## src/rtl/nonogram_pkg.sv

```systemverilog
// Shared types and sizing for the nonogram clue stream parser.
// Board limits, derived field widths, the packed line word layout and the
// parser state encoding live here so the parser and its users agree on them.
package nonogram_pkg;

    localparam int MAX_DIM   = 16;
    localparam int MAX_CLUES = 8;

    localparam int CLUE_W  = $clog2(MAX_DIM + 1);
    localparam int COUNT_W = $clog2(MAX_CLUES + 1);
    localparam int LINE_W  = COUNT_W + MAX_CLUES * CLUE_W;
    localparam int ADDR_W  = $clog2(2 * MAX_DIM);

    // Width used for dimension/line arithmetic so sums never wrap.
    localparam int CMP_W = CLUE_W + 1;
    // Width of a clue slot index.
    localparam int IDX_W = $clog2(MAX_CLUES);

    localparam logic [7:0] SYNC_BYTE = 8'hFF;

    // clue[0] is the leftmost/topmost clue and sits in the LSBs.
    typedef struct packed {
        logic [COUNT_W-1:0]                count;
        logic [MAX_CLUES-1:0][CLUE_W-1:0]  clue;
    } line_word_t;

    typedef enum logic [2:0] {
        IDLE      = 3'd0,
        GET_COLS  = 3'd1,
        GET_COUNT = 3'd2,
        GET_CLUE  = 3'd3,
        ERROR     = 3'd4
    } parser_state_t;

endpackage

```

## src/rtl/clue_stream_parser.sv

```systemverilog
// Nonogram clue stream parser.
// Turns the uart byte stream (R, C, then R+C lines of "k clue..clue") into one
// packed clue word per line with its BRAM address, pulses board_done after the
// last line, and flags malformed input on a sticky err until a 0xFF sync byte.
// Optional build macro: CLUE_SUM_CHECK_EN adds a per-line check that the clues
// plus their mandatory one-cell gaps fit in the line length.
//
// state     | meaning
// ----------+-------------------------------------------------------------
// IDLE      | waiting for the row-count header byte
// GET_COLS  | waiting for the column-count header byte
// GET_COUNT | waiting for the clue count of the current line
// GET_CLUE  | collecting clue bytes of the current line
// ERROR     | malformed stream seen; ignoring bytes until 0xFF
module clue_stream_parser
    import nonogram_pkg::*;
(
    input  logic              clk,
    input  logic              rst,
    input  logic              axiiv,
    input  logic [7:0]        axiid,
    output logic              axiov,
    output logic [LINE_W-1:0] axiod,
    output logic [ADDR_W-1:0] addr,
    output logic              board_done,
    output logic [CLUE_W-1:0] rows,
    output logic [CLUE_W-1:0] cols,
    output logic              err
);

    parser_state_t                    state;
    logic [ADDR_W-1:0]                line;
    logic [COUNT_W-1:0]               clue_cnt;
    logic [COUNT_W-1:0]               clue_idx;
    logic [MAX_CLUES-1:0][CLUE_W-1:0] clue_buf;
    logic                             done_pend;
`ifdef CLUE_SUM_CHECK_EN
    logic [7:0]                       clue_sum;
    logic [7:0]                       sum_next;
`endif

    logic                             dim_ok;
    logic                             count_ok;
    logic                             clue_ok;
    logic                             sum_ok;
    logic                             last_clue;
    logic                             last_line;
    logic [CLUE_W-1:0]                line_len;
    logic [MAX_CLUES-1:0][CLUE_W-1:0] clue_ins;
    line_word_t                       emit_word;

    // Byte validation and the word that would be emitted on the final clue.
    always_comb begin
        dim_ok    = (axiid != 8'd0) && (axiid <= 8'(MAX_DIM));
        count_ok  = (axiid <= 8'(MAX_CLUES));
        line_len  = (CMP_W'(line) < CMP_W'(rows)) ? cols : rows;
        clue_ok   = (axiid != 8'd0) && (axiid <= 8'(line_len));
        last_clue = ((clue_idx + COUNT_W'(1)) == clue_cnt);
        last_line = (CMP_W'(line) == (CMP_W'(rows) + CMP_W'(cols) - CMP_W'(1)));
        clue_ins  = clue_buf;
        clue_ins[clue_idx[IDX_W-1:0]] = axiid[CLUE_W-1:0];
        emit_word.count = clue_cnt;
        emit_word.clue  = clue_ins;
`ifdef CLUE_SUM_CHECK_EN
        // Each clue after the first needs one blank separator cell.
        sum_next = clue_sum + axiid + 8'(clue_idx != COUNT_W'(0));
        sum_ok   = (sum_next <= 8'(line_len));
`else
        sum_ok   = 1'b1;
`endif
    end

    // Parser FSM with registered outputs.
    always_ff @(posedge clk or posedge rst) begin
        if (rst) begin
            state      <= IDLE;
            line       <= '0;
            clue_cnt   <= '0;
            clue_idx   <= '0;
            clue_buf   <= '0;
            done_pend  <= 1'b0;
            axiov      <= 1'b0;
            axiod      <= '0;
            addr       <= '0;
            board_done <= 1'b0;
            rows       <= '0;
            cols       <= '0;
            err        <= 1'b0;
`ifdef CLUE_SUM_CHECK_EN
            clue_sum   <= '0;
`endif
        end else begin
            axiov      <= 1'b0;
            board_done <= done_pend;
            done_pend  <= 1'b0;
            case (state)
                IDLE: begin
                    if (axiiv) begin
                        if (dim_ok) begin
                            rows  <= axiid[CLUE_W-1:0];
                            state <= GET_COLS;
                        end else begin
                            err   <= 1'b1;
                            state <= ERROR;
                        end
                    end
                end
                GET_COLS: begin
                    if (axiiv) begin
                        if (dim_ok) begin
                            cols  <= axiid[CLUE_W-1:0];
                            line  <= '0;
                            state <= GET_COUNT;
                        end else begin
                            err   <= 1'b1;
                            state <= ERROR;
                        end
                    end
                end
                GET_COUNT: begin
                    if (axiiv) begin
                        clue_buf <= '0;
                        clue_idx <= '0;
                        clue_cnt <= axiid[COUNT_W-1:0];
`ifdef CLUE_SUM_CHECK_EN
                        clue_sum <= '0;
`endif
                        if (!count_ok) begin
                            err   <= 1'b1;
                            state <= ERROR;
                        end else if (axiid == 8'd0) begin
                            axiov <= 1'b1;
                            axiod <= '0;
                            addr  <= line;
                            line  <= line + ADDR_W'(1);
                            if (last_line) begin
                                done_pend <= 1'b1;
                                state     <= IDLE;
                            end
                        end else begin
                            state <= GET_CLUE;
                        end
                    end
                end
                GET_CLUE: begin
                    if (axiiv) begin
                        if (!clue_ok) begin
                            err   <= 1'b1;
                            state <= ERROR;
                        end else if (last_clue) begin
                            if (!sum_ok) begin
                                err   <= 1'b1;
                                state <= ERROR;
                            end else begin
                                axiov <= 1'b1;
                                axiod <= emit_word;
                                addr  <= line;
                                line  <= line + ADDR_W'(1);
                                if (last_line) begin
                                    done_pend <= 1'b1;
                                    state     <= IDLE;
                                end else begin
                                    state     <= GET_COUNT;
                                end
                            end
                        end else begin
                            clue_buf <= clue_ins;
                            clue_idx <= clue_idx + COUNT_W'(1);
`ifdef CLUE_SUM_CHECK_EN
                            clue_sum <= sum_next;
`endif
                        end
                    end
                end
                ERROR: begin
                    if (axiiv && (axiid == SYNC_BYTE)) begin
                        err   <= 1'b0;
                        state <= IDLE;
                    end
                end
                default: state <= IDLE;
            endcase
        end
    end

endmodule

```

## config.mk

```make
export PLATFORM = asap7
export DESIGN_NAME = clue_stream_parser
export DESIGN_NICKNAME = d
export VERILOG_FILES = /design/src/rtl/nonogram_pkg.sv /design/src/rtl/clue_stream_parser.sv
export SDC_FILE = /design/constraint.sdc
export NUM_CORES = 1
export LEC_CHECK = 0
export BUFFER_PORTS_ARGS = -buffer_cell BUFx2_ASAP7_75t_R
export CORE_ASPECT_RATIO = 1.25
export CORE_MARGIN = 1.2
export CORE_UTILIZATION = 54
export CORNER = WC
export DETAILED_ROUTE_END_ITERATION = 10
export PLACE_DENSITY = 0.76
export SLEW_MARGIN = 10
export SYNTH_ARGS = -nofsm -noshare
export SYNTH_HDL_FRONTEND = slang
export SYNTH_SLANG_ARGS = --single-unit
```

## constraint.sdc

```tcl
# times in ps, capacitances in fF
create_clock -name clk -period 750 [get_ports clk]
set_input_delay 150 -clock clk [delete_from_list [all_inputs] [get_ports clk]]
set_output_delay 150 -clock clk [all_outputs]
set_load 5 [all_outputs]
```

==> results of run 1 <==
-- state kept, by name, summed over array words and instances (netlist names) --
name,count
cols,5
err,1
clue_idx,4
clue_cnt,4
clue_buf,40
state,3
done_pend,1
addr,5
line,5
axiov,1
board_done,1
axiod,44
rows,5
-- through the flow --
step | hold slack (ps) | total power (uW) | setup slack (ps) | utilization | setup TNS [ps]
floorplan | 67.23 | 554.0 | 4.390 | - | 0
finish | 68.63 | 793.4 | 6.123 | 0.6444 | 0
CTS | 70.29 | 794.4 | 0.07300 | 0.6440 | 0
global route | 63.98 | 819.8 | -15.35 | 0.6444 | -35.83
detailed placement | 70.32 | 618.1 | 6.039 | 0.6130 | 0
global placement | 67.59 | 615.8 | 8.283 | 0.6130 | 0
-- layout make-up --
class / count / area [um^2]
Tie cell: 119 / 5.205
Fill cell: 1044 / 65.90
Tap cell: 112 / 3.266
Inverter: 101 / 4.636
Clock buffer: 29 / 5.409
Clock inverter: 3 / 0.2479
Multi-Input combinational cell: 457 / 47.27
Sequential cell: 119 / 45.11
Timing Repair Buffer: 108 / 8.296
-- cell families after synthesis --
group | synth area share
AOI/OAI and AO/OA | 0.2627
and+or+nand+nor | 0.1695
buffers and inverters | 0.09727
DFF | 0.4406
xor gates and xnor gates | 0.02350
adders and majority gates | 0.005981
other | 0.0004272
-- worst max-delay path: cells and delay by family (launching register included) --
| kind | cells | cell delay (ps) |
|---|---|---|
| AOI/OAI and AO/OA | 5 | 198 |
| xor gates and xnor gates | 2 | 111 |
| adders and majority gates | 3 | 149 |
| buffers and inverters | 2 | 53 |
| DFF | 1 | 91 |
| and+or+nand+nor | 2 | 107 |
-- where the power goes --
group          switching [uW]  internal, uW
registers                47.4           193
logic                     207           171
clock network            58.7           116
-- routing by layer --
layer	track usage	share of wire	vias up
M7	0	0	-
M6	0	0	0
M5	0.03604	0.038	0
M4	0.02397	0.11	92
M3	0.2164	0.53	511
M2	0.2242	0.33	4140
M1	-	-	2726
-- synth_stat cells (all sizes together) --
| cell type | instances | share of area |
|---|---|---|
| AOI21 | 32 | 0.036 |
| NOR2 | 46 | 0.040 |
| DFFASRHQN | 119 | 0.44 |
| OA21 | 28 | 0.028 |
| OR3 | 20 | 0.017 |
| AO221 | 1 | 0.0014 |
| OR2 | 16 | 0.014 |
| AO21 | 97 | 0.089 |
| AO22 | 5 | 0.0067 |
| OA22 | 1 | 0.0014 |
| OR4 | 11 | 0.011 |
| AO211 | 1 | 0.0023 |
| OAI21 | 12 | 0.014 |
| TIEHI | 1 | 0.00043 |
| XNOR2 | 10 | 0.016 |
| AOI22 | 8 | 0.011 |
| AND4 | 10 | 0.010 |
| NAND3 | 1 | 0.0016 |
| INV | 101 | 0.045 |
| OR5 | 1 | 0.0011 |
| AND3 | 18 | 0.015 |
| XOR2 | 5 | 0.0078 |
| NAND2 | 57 | 0.049 |
| OA211 | 44 | 0.050 |
| AOI211 | 5 | 0.0085 |
| OAI22 | 2 | 0.0028 |
| AO32 | 10 | 0.011 |
| BUF | 60 | 0.052 |
| AND2 | 13 | 0.011 |
| FA | 3 | 0.0060 |
-- final timing paths --
| check | from | to |
|---|---|---|
| worst max-delay path | cols[1]$_DFFE_PP0P_ | state[2]$_DFFE_PP0P_ |
| worst min-delay path | rst | cols[2]$_DFFE_PP0P_ |
| worst max register to register | cols[1]$_DFFE_PP0P_ | state[2]$_DFFE_PP0P_ |
| worst min register to register | done_pend$_DFF_PP0_ | board_done$_DFF_PP0_ |
| min in group clk | done_pend$_DFF_PP0_ | board_done$_DFF_PP0_ |
| max in group asynchronous | rst | axiod[9]$_DFFE_PP0P_ |
-- repair_timing --
item	CTS	global route
setup endpoints to repair	1	4
cloned	0	0
setup buffers	1	1
hold buffers	0	0
gates resized for setup	0	1
pin swaps	5	4
==> reports/metrics.csv, run 1 <==
metric;value;unit
status;finished clean;
drive_gt1_frac;0.3280;
io_pins;73;
grt_pass1_vias;6793;
die_h;17.79;um
drtAntennaViolNets;0;
vias;7469;
max_freq;1.344;GHz
fin_crit;743.9;ps
drcViolationCount;0;
hpwlAfterDp;1519;um
cts.clk_slew.worst_paths;21;ps
overflow;0;
vias_per_cell;7.127;
fp.coreArea;185.3;um^2
num_antenna_cells;0;
cpMaxStageDelayCell;DFFASRHQNx1;
syn2layout_area_growth;16.66;%
rrSetupSlack;6;ps
ys_ff_latch;119;
rsz0062_at_grt;yes;
final_cells;1048;
p_leak;1.263;uW
end_kind;flop;
place_inst;1014;
finalMaxSlewViolations;0;
path_cells;XNOR2x2 -> OA21x2 -> FAx1 -> INVx1 -> FAx1 -> INVx1 -> FAx1 -> XOR2x2 -> OR5x1 -> AO21x1 -> AO221x1 -> AO21x1 -> AOI211x1 -> OR2x2;
ys_warn_count;1;
clockRootBuffer;BUFx4;
nets;937;
routed_wirelength;2176;um
worstPathRequired;839;ps
wl_per_cell;2.076;um
io_buffers;72;
cts.sinks;119;
arrival;833;ps
setup_violations;0;
period_share;0.9918;
placed_area;113.6;um^2
wl_m3;1149;um
design_area;119.4;um^2
std_cell_rows;56;
min_path_type;input pin to asynchronous set/reset pin;
gp_congestion;0.5855;
tightest_slew;198.4;ps
fin_skew;6.963;ps
synth_area;102.4;um^2
clock_latency;123;ps
grt_pass1_wl;3433;um
ff2ff_path_depth;14;
power_density;6643;nW/um^2
first_iter_violations;242;
ys_types;40;
slowest_delay;91;ps
hold_viol_final;0;
htreeDepth;4;
grt_usage;0.1025;
cap_violations;0;
dr_wl_m4;235;um
cp_max_fo;3;
synth_cells;738;
ir_drop;2.104;mV
m2_length;709;um
crit_type;flop to flop;
clk_path_buf_depth;2;
cts_buffers;17;
dieArea;261.8;um^2
grt_max_degree;69;
die_w;14.72;um
ys_seq_area_frac;0.4406;
syn_avg_cell_area;0.1387;um^2
most-common-layout-cells;119 x DFFASRHQNx1, 119 x TIEHIx1, 103 x BUFx2;
cts_tree;done;
slew_headroom;0.3801;
start_util;0.5524;
worstSetupStartpointType;flop;
cpMostUsedCell;FAx1;
drtPass1Iterations;4;
No activity file was read; power rests on OpenSTA's default activity.
==> run 2: changes to the inputs <==
ABC_AREA = 1   (was not set)
CORE_UTILIZATION = 45   (was 54)
PLACE_DENSITY = 0.65   (was 0.76)
==> run 2 against run 1 <==
Effect of this change: final cell count is 18% higher; critical endpoint is now clue_idx[3]$_DFFE_PP0P_; total power is 33% lower; clock power is 4% lower; register-to-register slack better by 40 ps; synthesized cell count is 23% higher; clock skew is 0.57 ps higher; highest routed layer unchanged; fmax is 5.7% higher; area after synthesis is 25% higher; combinational power is 36% lower; core utilization is 13 points lower.
==> reports/metrics.csv, run 2 <==
metric;value;unit
ys_ff_latch;119;
layout_commonest_cell;INVx1;
first_iter_violations;193;
ir_drop;1.329;mV
place_ws;52.64;ps
vias_per_cell;6.656;
overflow;0;
cts_buffers;17;
ys_types;36;
synth_area;128.3;um^2
largest_reg_flops;44;
drtPass1Iterations;4;
arrival;789;ps
cts_setup_buffers;0;
grt_pass1_wl;3990;um
tightest_slew;217.6;ps
worstPathRequired;836;ps
async_flop_share;1.000;
hold_end;board_done$_DFF_PP0_;
finalMaxSlewViolations;0;
post_cts_resized;0;
syn_avg_cell_area;0.1408;um^2
yosysTopAreaCell;DFFASRHQNx1;
routed_wirelength;2492;um
final_util;0.5154;
hold_depth;1;
grt_usage;0.08352;
wl_per_cell;2.013;um
htreeDepth;4;
grt_pass1_vias;7790;
end_kind;flop;
clockRootBuffer;BUFx4;
drcViolationCount;0;
p_leak;1.493;uW
status;finished clean;
drive_gt1_frac;0.2609;
top_regs;axiod: 44 flops, clue_buf: 40 flops;
cts.clk_slew.worst_paths;20;ps
ff2ff_path_depth;15;
yosys-top-cells-count;133 x INVx1, 119 x DFFASRHQNx1, 117 x NAND2x1;
synth_area_leaders;DFFASRHQNx1 35%, NAND3x1 13%, OAI21x1 9.8%;
period_share;0.9385;
power_density;3712;nW/um^2
synth_cells;911;
cap_violations;0;
ys.flop_type;DFFASRHQNx1;
largest_register;axiod;
cp_max_fo;18;
num_antenna_cells;0;
io_pins;73;
worstSetupStartpointType;flop;
worstHoldStart;done_pend$_DFF_PP0_;
syn2layout_area_growth;12.37;%
cpMostUsedCell;AOI21x1;
die_h;21.28;um
most-common-layout-cells;130 x INVx1, 119 x DFFASRHQNx1, 119 x TIEHIx1;
hold_viol_final;0;
ys_warn_count;1;
grt_max_degree;70;
rr_endpoint;clue_idx[3]$_DFFE_PP0P_;
start_util;0.4587;
path_cells;INVx3 -> NAND2x1 -> NAND2x1 -> NAND3x2 -> AOI21x1 -> INVx1 -> AOI21x1 -> INVx1 -> AOI21x1 -> NOR2x1 -> OAI21x1 -> NAND2x2 -> BUFx6f -> NOR2x1 -> OAI21x1;
slowest_delay;136;ps
worst-path-buf-inv;4;
fin_skew;7.532;ps
vias;8240;
drtAntennaViolNets;0;
rrSetupSlack;46;ps
rsz0062_at_grt;no;
cts_tree;done;
hold_buffers;0;
hpwlAfterDp;1787;um
crit_type;flop to flop;
cts.sinks;119;
gp_congestion;0.5541;
io_buffers;72;
cpLargestDelayFamily;simple AND/OR/NAND/NOR gates;
min_path_type;flop to flop;
max_freq;1.421;GHz
worst_slack;46.13;ps
fin_crit;703.9;ps
nets;1103;
cpMaxStageDelayCell;DFFASRHQNx1;
slew_headroom;0.3200;
synth_top_cell_area_share;0.3517;
r2r-start;rows[1]$_DFFE_PP0P_;
die_w;17.50;um
setup_violations;0;
ys_seq_area_frac;0.3517;
fp.coreArea;279.7;um^2
fin_setup_tns;0;ps
dieArea;372.4;um^2
synth.most_common_cell;INVx1;
clock_latency;123;ps
clk_path_buf_depth;2;
std_cell_rows;69;
-- run 2: stage by stage --
stage	total power (uW)	instance area, um^2	hold slack, ps	instances
after detailed placement	370.0	138.8	68.21	1208
after global placement	370.0	138.8	67.94	1208
final	535.0	144.1	67.39	1238
after floorplan	365.8	133.4	67.23	1029
after global routing	554.7	144.1	68.01	1238
after CTS	538.3	144.1	68.38	1238
-- run 2: layer usage --
layer,vias up,part of all wire,track usage,routed length [um]
M1,3145,-,-,-
M2,4703,0.36,0.1786,901
M3,337,0.55,0.1851,1368
M4,55,0.067,0.02036,166
M5,0,0.022,0.01913,55
M6,0,0,0,0
M7,-,0,0,0
-- run 2: how the worst max path moves through the flow --
stage,cells past startpoint,slack [ps],start,end
final,15,46,rows[1]$_DFFE_PP0P_,clue_idx[3]$_DFFE_PP0P_
after global routing,15,20,rows[1]$_DFFE_PP0P_,clue_idx[1]$_DFFE_PP0P_
after global placement,14,58,rows[1]$_DFFE_PP0P_,state[0]$_DFFE_PP0P_
after detailed placement,13,53,line[3]$_DFFE_PP0P_,clue_idx[3]$_DFFE_PP0P_
after floorplan,1,37,rst,addr[0]$_DFFE_PP0P_
after CTS,14,47,line[3]$_DFFE_PP0P_,clue_idx[3]$_DFFE_PP0P_
-- run 2: where the power goes --
group	internal (uW)	switching, uW	total (uW)
Sequential	108	15.8	124
Combinational	73.0	169	243
Clock	111	56.4	168
Total	292	241	535
-- run 2: cells by family after synthesis --
kind of cell / Yosys count / share of synthesized area
AOI/OAI and AO/OA: 203 / 0.1798
xor gates and xnor gates: 19 / 0.02398
adders and majority gates: 3 / 0.004774
buffers and inverters: 211 / 0.1079
DFF: 119 / 0.3517
other: 1 / 0.0003410
and+or+nand+nor: 355 / 0.3316
-- run 2: final cells by class --
class,instances,area (um^2)
Fill cell,1500,135.5
Clock buffer,30,5.322
Multi-Input combinational cell,580,69.30
Tie cell,119,5.205
Tap cell,138,4.024
Sequential cell,119,45.11
Timing Repair Buffer,107,8.500
Inverter,145,6.678
==> run 3: changes to the inputs <==
CORE_ASPECT_RATIO = not set   (was 1.25)
CORE_UTILIZATION = 50   (was 45)
PLACE_DENSITY = 0.71   (was 0.65)
==> run 3 against run 2 <==
Effect of this change: non-clock buffer count down 4; sequential share of layout area increased by 0.21 points; combinational power barely moved; critical path type unchanged.
==> reports/metrics.csv, run 3 (synthesis gave the netlist of run 2 again) <==
metric;value;unit
place_inst;1182;
final_util;0.5740;
clk_path_buf_depth;2;
num_antenna_cells;0;
period_share;0.9745;
io_buffers;72;
cts_tree;done;
placed_area;137.8;um^2
fin_skew;10.03;ps
slew_headroom;0.3268;
power_density;3745;nW/um^2
cts.sinks;119;
largest_register;axiod;
drtPass1Iterations;6;
nets;1099;
wl_per_cell;1.982;um
multiInputGateArea;69.30;um^2
start_util;0.5142;
clock_latency;126;ps
syn2layout_area_growth;11.63;%
dieArea;339.2;um^2
hold_buffers;0;
top_regs;axiod: 44 flops, clue_buf: 40 flops;
post_cts_resized;0;
ff2ff_path_depth;14;
nFillCells;1326;
finalMaxSlewViolations;0;
design_area;143.2;um^2
die_w;18.42;um
die_h;18.42;um
grt_pass1_wl;3918;um
rsz0062_at_grt;no;
status;finished clean;
p_total;536.3;uW
first_iter_violations;197;
p_leak;1.486;uW
layout_commonest_cell;INVx1;
wl_m3;1232;um
grt_pass1_vias;7608;
cp_max_fo;41;
io_pins;73;
drcViolationCount;0;
clockRootBuffer;BUFx4;
dr_wl_m4;206;um
gp_congestion;0.5490;
m2_length;919;um
min_path_type;input pin to asynchronous set/reset pin;
crit_type;flop to flop;
std_cell_rows;58;
vias;8320;
fin_setup_tns;0;ps
grt_usage;0.08809;
regArea;45.11;um^2
setup_violations;0;
cap_violations;0;
cts.clk_slew.worst_paths;22;ps
end_kind;flop;
cts_setup_buffers;0;
htreeDepth;4;
fp.coreArea;249.5;um^2
routed_wirelength;2406;um
max_freq;1.368;GHz
most-common-layout-cells;130 x INVx1, 119 x DFFASRHQNx1, 119 x TIEHIx1;
drtAntennaViolNets;0;
worstSetupStartpointType;flop;
grt_max_degree;71;
final_cells;1214;
hpwlAfterDp;1683;um
largest_reg_flops;44;
worstPathRequired;834;ps
cts_buffers;17;
vias_per_cell;6.853;
hold_viol_final;0;
fin_crit;730.8;ps
overflow;0;
drive_gt1_frac;0.2596;
arrival;815;ps
tightest_slew;215.4;ps
ir_drop;1.935;mV
run 3: worst paths after layout:
check                           slack [ps]                       to           startpoint
worst max-delay path                    19  clue_idx[2]$_DFFE_PP0P_  line[3]$_DFFE_PP0P_
worst min-delay path                    69     axiod[3]$_DFFE_PP0P_                  rst
worst max register to register          19  clue_idx[2]$_DFFE_PP0P_  line[3]$_DFFE_PP0P_
worst min register to register          70     board_done$_DFF_PP0_  done_pend$_DFF_PP0_
max in group asynchronous              495     state[0]$_DFFE_PP0P_                  rst
min in group clk                        70     board_done$_DFF_PP0_  done_pend$_DFF_PP0_
run 3: power breakdown:
part | internal, uW | switching, uW | leakage (uW)
logic | 71.8 | 169 | 1.15
clock network | 110 | 60.2 | 0.107
registers | 108 | 16.2 | 0.229
total | 289 | 246 | 1.49
run 3: cell type report:
| class | instances | share of cell area |
|---|---|---|
| repair buffers | 103 | 0.05651 |
| flip-flops and latches | 119 | 0.3150 |
| tie cells | 119 | 0.03635 |
| clock inverters | 4 | 0.002240 |
| inverters | 145 | 0.04663 |
| well taps | 116 | 0.02362 |
| multi-input cells | 580 | 0.4840 |
| clock buffers | 28 | 0.03564 |
run 3: critical path, stage by stage, from the launching register on:
cell	delay (ps)
DFFASRHQNx1	121
INVx3	42
AOI22x1	37
AOI21x1	87
AOI21x1	35
INVx1	32
AOI21x1	24
INVx1	23
AOI21x1	19
NOR2x1	20
OAI21x1	30
NAND2x2	29
BUFx6f	67
NOR2x1	68
OAI21x1	27
run 3: per-stage QoR:
| step | hold WS [ps] | setup WS, ps |
|---|---|---|
| 2_1_floorplan | 67.23 | 36.84 |
| 3_3_place_gp | 68.21 | 55.28 |
| 3_5_place_dp | 71.01 | 46.57 |
| 4_1_cts | 69.85 | 38.95 |
| 5_1_grt | 71.97 | 4.847 |
| 6_report | 68.60 | 19.16 |
run 3: layer usage:
layer,GRT usage,part of all wire,vias up
M5,0.01728,0.020,0
M4,0.01876,0.086,63
M2,0.2128,0.38,4692
M3,0.1805,0.51,427
M7,0,0,-
M1,-,-,3138
M6,0,0,0
